<file path="src/rtl/pipe_hazard_ctrl_pkg.sv">
// Shared definitions for the pipeline hazard controller: FSM encodings,
// stage bit positions and the stall/bubble patterns for each hazard cause.
package pipe_hazard_ctrl_pkg;

  localparam logic [1:0] ST_RUN         = 2'd0;
  localparam logic [1:0] ST_MEM_WAIT    = 2'd1;
  localparam logic [1:0] ST_MD_WAIT     = 2'd2;
  localparam logic [1:0] ST_MD_MEM_WAIT = 2'd3;

  localparam int STG_IF = 4;
  localparam int STG_ID = 3;
  localparam int STG_EX = 2;
  localparam int STG_ME = 1;
  localparam int STG_WB = 0;

  typedef struct packed {
    logic [4:0] stall;
    logic [4:0] bubble;
  } ctrl_t;

  // Each cause holds every stage upstream of the hazard and drains a NOP into the next one.
  localparam logic [4:0] STALL_MEM   = (5'b1 << STG_IF) | (5'b1 << STG_ID) | (5'b1 << STG_EX) | (5'b1 << STG_ME);
  localparam logic [4:0] STALL_MD    = (5'b1 << STG_IF) | (5'b1 << STG_ID) | (5'b1 << STG_EX);
  localparam logic [4:0] STALL_PAUSE = (5'b1 << STG_IF) | (5'b1 << STG_ID);

  localparam ctrl_t CTRL_MEM   = '{stall: STALL_MEM,   bubble: 5'b1 << STG_WB};
  localparam ctrl_t CTRL_MD    = '{stall: STALL_MD,    bubble: 5'b1 << STG_ME};
  localparam ctrl_t CTRL_PAUSE = '{stall: STALL_PAUSE, bubble: 5'b1 << STG_EX};
  localparam ctrl_t CTRL_FLUSH = '{stall: 5'b0,        bubble: 5'b1 << STG_ID};

endpackage

</file>
<file path="src/rtl/pipe_hazard_ctrl_mem_wait_timer.sv">
// Memory-wait timeout counter: clr restarts the count (counting the current
// cycle when en is also high), en advances it, expired flags the limit.
module mem_wait_timer #(
  parameter int unsigned MEM_TIMEOUT = 255,
  parameter int          TW          = 8
) (
  input  logic clk,
  input  logic rst,
  input  logic clr,
  input  logic en,
  output logic expired
);

  logic [TW-1:0] cnt;

  always_ff @(posedge clk or negedge rst) begin
    if (!rst) begin
      cnt <= '0;
    end else if (clr) begin
      cnt <= en ? TW'(1) : '0;
    end else if (en) begin
      cnt <= cnt + TW'(1);
    end
  end

  assign expired = (cnt == TW'(MEM_TIMEOUT));

endmodule

</file>
<file path="src/rtl/pipe_hazard_ctrl.sv">
// Pipeline stall/flush scheduler with memory and mul/div wait FSM.
// Optional performance counters are built when PIPE_HAZARD_CTRL_PERF_EN is defined.
module pipe_hazard_ctrl
  import pipe_hazard_ctrl_pkg::*;
#(
  parameter int unsigned MEM_TIMEOUT = 255,
  parameter int          TW          = 8
) (
  input  logic        clk,
  input  logic        rst,
  input  logic        pause_id,
  input  logic        br_taken_id,
  input  logic        mem_req,
  input  logic        mem_ack,
  input  logic        md_start,
  input  logic        md_done,
  output logic [4:0]  stall_o,
  output logic [4:0]  bubble_o,
  output logic        busy_o,
  output logic        mem_err_o,
  output logic [31:0] perf_stall_o,
  output logic [31:0] perf_flush_o
);

  logic [1:0] state, state_nxt;
  logic       in_mem, in_md, expired, timeout_hit, ack_eff;
  logic       mem_new, mem_wait, md_wait, timer_clr;
  ctrl_t      ctrl;

  assign in_mem = (state == ST_MEM_WAIT) || (state == ST_MD_MEM_WAIT);
  assign in_md  = (state == ST_MD_WAIT)  || (state == ST_MD_MEM_WAIT);

  // A genuine ack on the limit cycle is a normal completion, not a timeout.
  assign timeout_hit = in_mem & expired & ~mem_ack;
  assign ack_eff     = mem_ack | timeout_hit;

  assign mem_new  = mem_req & ~mem_ack;
  assign mem_wait = in_mem ? ~ack_eff : mem_new;
  assign md_wait  = in_md ? ~md_done : (md_start & ~md_done);

  always_comb begin
    ctrl = '0;
    if (mem_wait)         ctrl = CTRL_MEM;
    else if (md_wait)     ctrl = CTRL_MD;
    else if (pause_id)    ctrl = CTRL_PAUSE;
    else if (br_taken_id) ctrl = CTRL_FLUSH;
    if (timeout_hit) ctrl.bubble[STG_WB] = 1'b1;
  end

  assign stall_o  = rst ? ctrl.stall  : 5'b0;
  assign bubble_o = rst ? ctrl.bubble : 5'b0;

  always_comb begin
    state_nxt = state;
    case (state)
      ST_RUN:         state_nxt = {md_wait, mem_wait};
      ST_MEM_WAIT:    state_nxt = mem_wait ? ST_MEM_WAIT : ST_RUN;
      ST_MD_WAIT:     state_nxt = {md_wait, mem_wait};
      ST_MD_MEM_WAIT: state_nxt = {md_wait, mem_wait};
      default:        state_nxt = ST_RUN;
    endcase
  end

  assign timer_clr = ~in_mem & ((state_nxt == ST_MEM_WAIT) || (state_nxt == ST_MD_MEM_WAIT));

  mem_wait_timer #(
    .MEM_TIMEOUT(MEM_TIMEOUT),
    .TW         (TW)
  ) u_timer (
    .clk    (clk),
    .rst    (rst),
    .clr    (timer_clr),
    .en     (mem_wait),
    .expired(expired)
  );

  always_ff @(posedge clk or negedge rst) begin
    if (!rst) begin
      state     <= ST_RUN;
      busy_o    <= 1'b0;
      mem_err_o <= 1'b0;
    end else begin
      state     <= state_nxt;
      busy_o    <= (state_nxt != ST_RUN);
      mem_err_o <= timeout_hit;
    end
  end

`ifdef PIPE_HAZARD_CTRL_PERF_EN
  logic [31:0] perf_stall_q, perf_flush_q;

  always_ff @(posedge clk or negedge rst) begin
    if (!rst) begin
      perf_stall_q <= '0;
      perf_flush_q <= '0;
    end else begin
      if (|stall_o)         perf_stall_q <= perf_stall_q + 32'd1;
      if (bubble_o[STG_ID]) perf_flush_q <= perf_flush_q + 32'd1;
    end
  end

  assign perf_stall_o = perf_stall_q;
  assign perf_flush_o = perf_flush_q;
`else
  assign perf_stall_o = 32'd0;
  assign perf_flush_o = 32'd0;
`endif

endmodule

</file>
<file path="config.mk">
export PLATFORM = ihp-sg13g2
export DESIGN_NAME = pipe_hazard_ctrl
export DESIGN_NICKNAME = d
export VERILOG_FILES = /design/src/rtl/pipe_hazard_ctrl_pkg.sv /design/src/rtl/pipe_hazard_ctrl_mem_wait_timer.sv /design/src/rtl/pipe_hazard_ctrl.sv
export SDC_FILE = /design/constraint.sdc
export NUM_CORES = 1
export LEC_CHECK = 0
export BUFFER_PORTS_ARGS = -buffer_cell sg13g2_buf_2
export CAP_MARGIN = 20
export CELL_PAD_IN_SITES_DETAIL_PLACEMENT = 1
export CELL_PAD_IN_SITES_GLOBAL_PLACEMENT = 1
export CORE_MARGIN = 22
export CORE_UTILIZATION = 30
export CTS_CLUSTER_DIAMETER = 100
export DETAILED_ROUTE_END_ITERATION = 8
export PLACE_DENSITY = 0.92
export SLEW_MARGIN = 10
export SYNTH_ARGS = -nofsm -noshare
export SYNTH_HDL_FRONTEND = slang
export SYNTH_SLANG_ARGS = --single-unit
</file>
<file path="constraint.sdc">
create_clock -name clk -period 2.55 [get_ports clk]
set_input_delay 0.255 -clock clk [delete_from_list [all_inputs] [get_ports clk]]
set_output_delay 0.255 -clock clk [all_outputs]
set_load 0.01 [all_outputs]
</file>
# Yosys cells after proc, flatten, opt, wreduce, memory -nomap -nowiden
# Index checks and enable logic that the tools add are counted.
# W data, S select, Z words.
[op_classes]
bitwise = 10
reduce_logical = 7
eq_ne = 6
muxes = 14
n_addsub = 1
[ops]
columns = ["cell", "n"]
rows = [
  ["$mux W10", 3],
  ["$mux W8", 2],
  ["$mux W5", 2],
  ["$add A8 B1 Y8 const B", 1],
  ["$eq A8 B8 Y1 const B", 1],
  ["$eq A2 B2 Y1 const B", 3],
  ["$and A1 B1 Y1", 5],
  ["$mux W1", 5],
  ["$eq A2 B1 Y1 const B", 2],
  ["$mux W4", 1],
  ["$not A1 Y1", 4],
  ["$pmux W2 S2", 1],
  ["$reduce_bool A2 Y1", 2],
  ["$logic_or A1 B1 Y1", 3],
  ["$reduce_or A3 Y1", 1],
  ["$logic_not A2 Y1", 1],
  ["$or A1 B1 Y1", 1],
]
[word_totals]
inputBits = 8
output_inout_bits = 76
reg_bits = 12
elab_cells = 42

# Longest topological paths before layout
# Gate-level depths: netlist of the first run.
[depth]
depth_word = 13
ltp_mapped = 5
depth_no_buf = 4

# Cells and area by module
# From an unflattened synthesis of the first run, not the netlist that was laid out.
[unflattened]
cells_unflattened = 136
area_unflattened_um2 = 1649.3
[by_module_without_submodules]
columns = ["mod", "seq_area_each_um2", "instances", "cells_per_inst", "area_each_um2"]
rows = [
  ["pipe_hazard_ctrl", 196.0, 1, 98, 950.7],
  ["mem_wait_timer", 391.9, 1, 38, 698.5],
]

# Worst setup path before layout of the first run
# OpenSTA, ideal clock, no wires.
[synth_path]
path_kind = "register to output"
from = "reg u_timer.cnt[0]"
to = "out stall_o[4]"
arrival_time_ns = 0.882
stages_incl_launch_ff = 6
path_slack_ns = 1.413
required_ns = 2.295
path_cell_list = "dfrbpq_1 nand4_1 or3_1 nand3_1 nand3_1 buf_1"
[synth_between]
elab_chain_len = 8
[synth_lines]
columns = ["item", "line_no", "source"]
rows = [
  ["start: declaration", "pipe_hazard_ctrl_mem_wait_timer.sv:14", "logic [TW-1:0] cnt;"],
  ["start signal: assignment", "pipe_hazard_ctrl_mem_wait_timer.sv:20", "cnt <= en ? TW'(1) : '0;"],
  ["start signal: assignment", "pipe_hazard_ctrl_mem_wait_timer.sv:22", "cnt <= cnt + TW'(1);"],
  ["$eq A8 B8 Y1", "pipe_hazard_ctrl_mem_wait_timer.sv:26", "assign expired = (cnt == TW'(MEM_TIMEOUT));"],
  ["$and A1 B1 Y1 (2 in series)", "pipe_hazard_ctrl.sv:34", "assign timeout_hit = in_mem & expired & ~mem_ack;"],
  ["$or A1 B1 Y1", "pipe_hazard_ctrl.sv:35", "assign ack_eff = mem_ack | timeout_hit;"],
  ["$not A1 Y1", "pipe_hazard_ctrl.sv:38", "assign mem_wait = in_mem ? ~ack_eff : mem_new;"],
  ["$mux W1", "pipe_hazard_ctrl.sv:38", ""],
  ["$mux W10", "pipe_hazard_ctrl.sv:43", "if (mem_wait) ctrl = CTRL_MEM;"],
  ["$mux W5", "pipe_hazard_ctrl.sv:50", "assign stall_o = rst ? ctrl.stall : 5'b0;"],
  ["end: declaration", "pipe_hazard_ctrl.sv:17", "output logic [4:0] stall_o,"],
]
# No other way between the ends.

# Final worst setup path of the first run
[layout_path]
from = "reg u_timer.cnt[5]"
to = "out bubble_o[3]"
[layout_between]
elab_chain_len = 8
[layout_lines]
columns = ["item", "line_no", "source"]
rows = [
  ["$eq A8 B8 Y1", "pipe_hazard_ctrl_mem_wait_timer.sv:26", ""],
  ["$and A1 B1 Y1 (2 in series)", "pipe_hazard_ctrl.sv:34", ""],
  ["$or A1 B1 Y1", "pipe_hazard_ctrl.sv:35", ""],
  ["$not A1 Y1", "pipe_hazard_ctrl.sv:38", ""],
  ["$mux W1", "pipe_hazard_ctrl.sv:38", ""],
  ["via mem_wait", "pipe_hazard_ctrl.sv:27", "logic mem_new, mem_wait, md_wait, timer_clr;"],
  ["$mux W10", "pipe_hazard_ctrl.sv:43", ""],
  ["$mux W5", "pipe_hazard_ctrl.sv:51", "assign bubble_o = rst ? ctrl.bubble : 5'b0;"],
  ["end: declaration", "pipe_hazard_ctrl.sv:18", "output logic [4:0] bubble_o,"],
]
# The timed path passes the listed nets, and every way through them passes these cells.

==> results of run 1 <==
## sequential cells by signal, summed over array words and instances (netlist names)
name	cells
busy_o	1
state	2
mem_err_o	1
u_timer.cnt	8
## per-layer routing
metal | wire length [um] | up-vias | GRT usage, %
Metal1 | - | 386 | -
Metal2 | 2350 | 304 | 10.7
Metal3 | 2150 | 13 | 7.39
Metal4 | 45 | 0 | 0
Metal5 | 0 | - | 0
## layout make-up
cell class | count | area (um^2)
sequential | 12 | 588
multi-input combinational | 59 | 593
inverter | 5 | 27.2
fill | 428 | 3480
timing repair buffer | 19 | 169
tie | 66 | 479
clock buffer | 3 | 43.5
## Yosys cell counts
master    number  area (um^2)
nor3_1         2         18.1
and2_2         1         10.9
nor4_2         1         21.8
or3_1          1         12.7
o21ai_1        1         9.07
buf_1         67          486
and2_1         2         18.1
dfrbpq_1      12          588
nor4_1         1         10.9
or2_1          2         18.1
mux2_1         5         90.7
and4_1         2         29.0
or2_2          2         21.8
nand4_1        5         54.4
nand3_1        4         36.3
tielo          1         7.26
nor2b_1        3         27.2
a22oi_1        2         21.7
nand2_1        8         58.1
nand2b_1       1         9.07
nor2_1        11         79.8
inv_1          5         27.2
a21oi_1        5         45.4
## worst max-delay path, stage by stage (launching register included)
cell      delay [ns]
dfrbpq_1        0.24
nand4_1         0.24
or3_1           0.21
and2_2          0.13
nor4_2          0.13
buf_2           0.11
## worst paths after layout
path | cells after the start | start | to | slack (ns)
worst max-delay path | 5 | u_timer.cnt[5] | bubble_o[3] | 1.06
worst min-delay path | 2 | md_done | state[1] | 0.22
worst max register to register | 4 | state[0] | u_timer.cnt[3] | 1.40
worst min register to register | 2 | state[1] | state[1] | 0.30
max in group asynchronous | 2 | rst | u_timer.cnt[5] | 1.97
min in group asynchronous | 1 | rst | state[0] | 0.31
## through the flow
step | std cells | total power, mW | hold slack (ns) | util [%] | setup slack, ns
final | 164 | 0.449 | 0.215 | 35.3 | 1.06
after global routing | 164 | 0.473 | 0.209 | 35.3 | 0.959
after CTS | 164 | 0.447 | 0.214 | 35.3 | 1.05
after detailed placement | 161 | 0.364 | 0.299 | 34.5 | 1.27
after global placement | 161 | 0.363 | 0.284 | 34.5 | 1.31
after floorplan | 209 | 0.360 | 0.269 | - | 1.41
## placed cells by master (no fill, tap or decap)
cell type,count
tielo,66
buf_2,17
dfrbpq_1,12
nor2_1,11
nand2_1,8
inv_1,5
nand4_1,5
a21oi_1,5
mux2_1,5
nand3_1,4
nor2b_1,3
buf_4,3
nor3_1,2
and2_1,2
or2_2,2
and4_1,2
or2_1,2
a22oi_1,2
buf_1,2
or3_1,1
and2_2,1
nor4_2,1
nor4_1,1
nand2b_1,1
o21ai_1,1
## cells by family (layout without fill, tap and decap cells)
| group | count (synthesis) | count (layout) |
|---|---|---|
| mux | 5 | 5 |
| compound gates | 8 | 8 |
| flops | 12 | 12 |
| simple gates | 46 | 46 |
| buf+inv | 72 | 27 |
| other cells | 1 | 66 |
## where the power goes
part           internal, mW  switching, mW
clock                0.0433         0.0383
sequential            0.276         0.0144
combinational        0.0268         0.0508
==> impl_metrics.tcl, run 1 <==
set metrics [dict create \
    post-cts-setup-buffer-count 0 \
    core_um2 5380 \
    critPathCaptureType "output port" \
    synth_warnings 1 \
    die_w_um 119 \
    clk_pin_slew_worst_paths_ns 0.04 \
    viasPerCell 4.29 \
    critPathKind "reg2out" \
    synth-xor-area-share_pct 0 \
    finalInstanceArea_um2 1900 \
    ios 84 \
    dr.pass1.iters 4 \
    die_y_um 119 \
    ir_drop_mv 0.990 \
    vias 703 \
    syn_inst 144 \
    drv_fanout 0 \
    ys_seq_area_share_pct 34.5 \
    layout-drive-gt1-share_pct 14.6 \
    ctsHoldBuffers 0 \
    rsz0062_at_grt "false" \
    antenna_cells 0 \
    gp_congestion 0.601 \
    grt_pass1_vias 783 \
    num_rows 19 \
    critPathLaunchType "flip-flop" \
    insertion_delay_ns 0.17 \
    setup_viol 0 \
    drt-total-wl_um 4540 \
    cts_tree "done" \
    outcome "finished, final reports clean" \
    remaining_drc_errors 0 \
    arrival_ns 1.23 \
    setup-tns-final_ns 0 \
    cts.path.max_buffers 2 \
    synth-simple-area-share_pct 25.1 \
    antenna_found_initial 0 \
    cts_buffers 3 \
    syn2layout_area_growth_pct 11.6 \
    slew_viol_final 0 \
    synth_comb_area_leader "buffers and inverters" \
    cts_root_buf "buf_4" \
    critPathMaxFanout 6 \
    power.density_nw_per_um2 237 \
    hold_class "in2reg" \
    synth_seq_cells 12 \
    drt_iter0_drc 45 \
    drtAntennaViolNets 0 \
    synth_compound_area_share_pct 4.47 \
    placed_area_um2 1860 \
    post_drt_wl_per_cell_um 27.7 \
    p_leak_nw 205 \
    die-area_um2 14200 \
    grt_max_degree 9 \
    grt_usage_pct 4.41 \
    h-tree-depth 1 \
    hpwl_um 4010 \
    clock_sinks 12 \
    timing.max_cap.violations 0 \
    synth.avg_cell_area_um2 11.8 \
    max_freq_mhz 672 \
    muxShareOfSynthArea_pct 5.33 \
    port_buffers 17 \
    tap_cells 0 \
    finClkSkew_ns 0.00102 \
    finalHoldViolations 0 \
    timing.final.crit_share_pct 58.3 \
    start_util_pct 31.6 \
    overflow 0 \
    min_period_ns 1.49 \
    worstPathRequired_ns 2.30 \
    syn_area_um2 1700 \
    cts_resized 0 \
    ys_types 23 \
    max_slew_margin_pct 89.8 \
    grt_pass1_wl_um 6340 \
    nNetsFinal 174 \
    worst_pin_slew_ns 0.255 \
]
(Power assumes the default switching activity.)
==> inputs of run 2 (changes only) <==
Settings changed: CORE_UTILIZATION 30 to 28, PLACE_DENSITY 0.92 to 0.87.
Clock period 2.55 ns to 1.4 ns, I/O delays scaled along.
==> impl_metrics.tcl, run 2 (synthesized netlist as in run 1, its figures left out) <==
set metrics [dict create \
    outcome "finished, final reports clean" \
    rsz0062_at_grt "false" \
    num_rows 20 \
    cts_tree "done" \
    tap_cells 0 \
    cts.path.max_buffers 2 \
    critPathKind "reg2out" \
    remaining_drc_errors 0 \
    p_leak_nw 232 \
    drtAntennaViolNets 0 \
    worst_pin_slew_ns 0.236 \
    drv_fanout 0 \
    setup-tns-final_ns 0 \
    fin_hold_ws_ns 0.101 \
    timing.max_cap.violations 0 \
    overflow 0 \
    min_period_ns 1.33 \
    worstPathRequired_ns 1.26 \
    setup_viol 0 \
    cts_root_buf "buf_4" \
    die-area_um2 14900 \
    power.density_nw_per_um2 430 \
    grt_usage_pct 4.10 \
    finalHoldViolations 0 \
    grt_pass1_wl_um 6370 \
    grt_max_degree 9 \
    drt_iter0_drc 9 \
    grt_pass1_vias 830 \
    postLayoutCoreUtil_pct 32.6 \
    post_drt_wl_per_cell_um 27.7 \
    die_w_um 122 \
    critPathMaxFanout 6 \
    clock_sinks 12 \
    core_um2 5880 \
    drt-total-wl_um 4610 \
    hold_class "in2reg" \
    gp_congestion 0.599 \
    ios 84 \
    nNetsFinal 176 \
    layout.cells.most_common_list "tielo (66), buf_2 (17), dfrbpq_1 (12)" \
    viasPerCell 4.40 \
    max_freq_mhz 753 \
    syn2layout_area_growth_pct 12.5 \
    max_slew_margin_pct 90.6 \
    vias 730 \
    antenna_found_initial 0 \
    ir_drop_mv 1.60 \
    layout-drive-gt1-share_pct 14.5 \
    h-tree-depth 1 \
    top_regs "u_timer.cnt: 8 flops, state: 2 flops" \
    place_inst 162 \
    dr.pass1.iters 3 \
    clk_pin_slew_worst_paths_ns 0.04 \
    die_y_um 122 \
    port_buffers 17 \
    critPathCaptureType "output port" \
    finClkSkew_ns 0.00381 \
    timing.final.crit_share_pct 94.8 \
    cts_buffers 3 \
    insertion_delay_ns 0.17 \
    power_mw 0.822 \
    slew_viol_final 0 \
    start_util_pct 29.0 \
    final_cells 166 \
    critPathLaunchType "flip-flop" \
    regMostFlops "u_timer.cnt" \
    layout_commonest_cell "tielo" \
    largest_reg_flops 8 \
    cts_resized 0 \
    antenna_cells 0 \
    hpwl_um 4070 \
    arrival_ns 1.19 \
]
-- run 2: cell types whose count changed in the layout (fill, tap and decap cells not counted), sizes merged --
| cell | previous run | this run |
|---|---|---|
| buf | 22 | 24 |
-- run 2: cell type report --
cell class | count | area, um^2
repair buffers | 21 | 183
clock buffers | 3 | 43.5
multi-input cells | 59 | 593
inverters | 5 | 27.2
tie cells | 66 | 479
fillers | 481 | 3960
flip-flops and latches | 12 | 588
-- run 2: worst paths after layout --
check,cells past startpoint,slack (ns),from,endpoint
worst max register to register,4,0.33,state[0],u_timer.cnt[3]
worst min register to register,2,0.30,state[1],state[1]
max in group asynchronous,3,0.77,rst,u_timer.cnt[1]
worst max-delay path,5,0.07,u_timer.cnt[1],bubble_o[3]
worst min-delay path,2,0.10,md_done,state[1]
min in group asynchronous,1,0.21,rst,u_timer.cnt[2]
-- run 2: report_power, final --
part / internal (mW) / switching (mW) / total [mW]
combinational: 0.0489 / 0.0929 / 0.142
clock: 0.0789 / 0.0726 / 0.152
sequential: 0.502 / 0.0267 / 0.529
total: 0.630 / 0.192 / 0.822
-- run 2: through the flow --
stage	cell area (um^2)	setup slack, ns
floorplan	2170	0.378
global placement	1860	0.295
detailed placement	1860	0.274
CTS	1910	0.0689
global route	1910	0.000857
finish	1910	0.0728
-- run 2: critical path, stage by stage (launching register included) --
cell	delay, ns
dfrbpq_1	0.24
nand4_1	0.19
or3_1	0.21
and2_2	0.13
nor4_2	0.13
buf_2	0.11
-- run 2: routing by layer --
metal,wire length [um],share of wire (%),up-vias,track usage [%]
Metal1,-,-,394,-
Metal2,2400,52,330,9.59
Metal3,2180,47,6,7.10
Metal4,31,0.67,0,0
Metal5,0,0,-,0
-- run 2: repair_timing --
action | in CTS | in global routing
hold buffers | 0 | 0
endpoints found under the setup margin | 0 | 4
setup buffers | 0 | 1
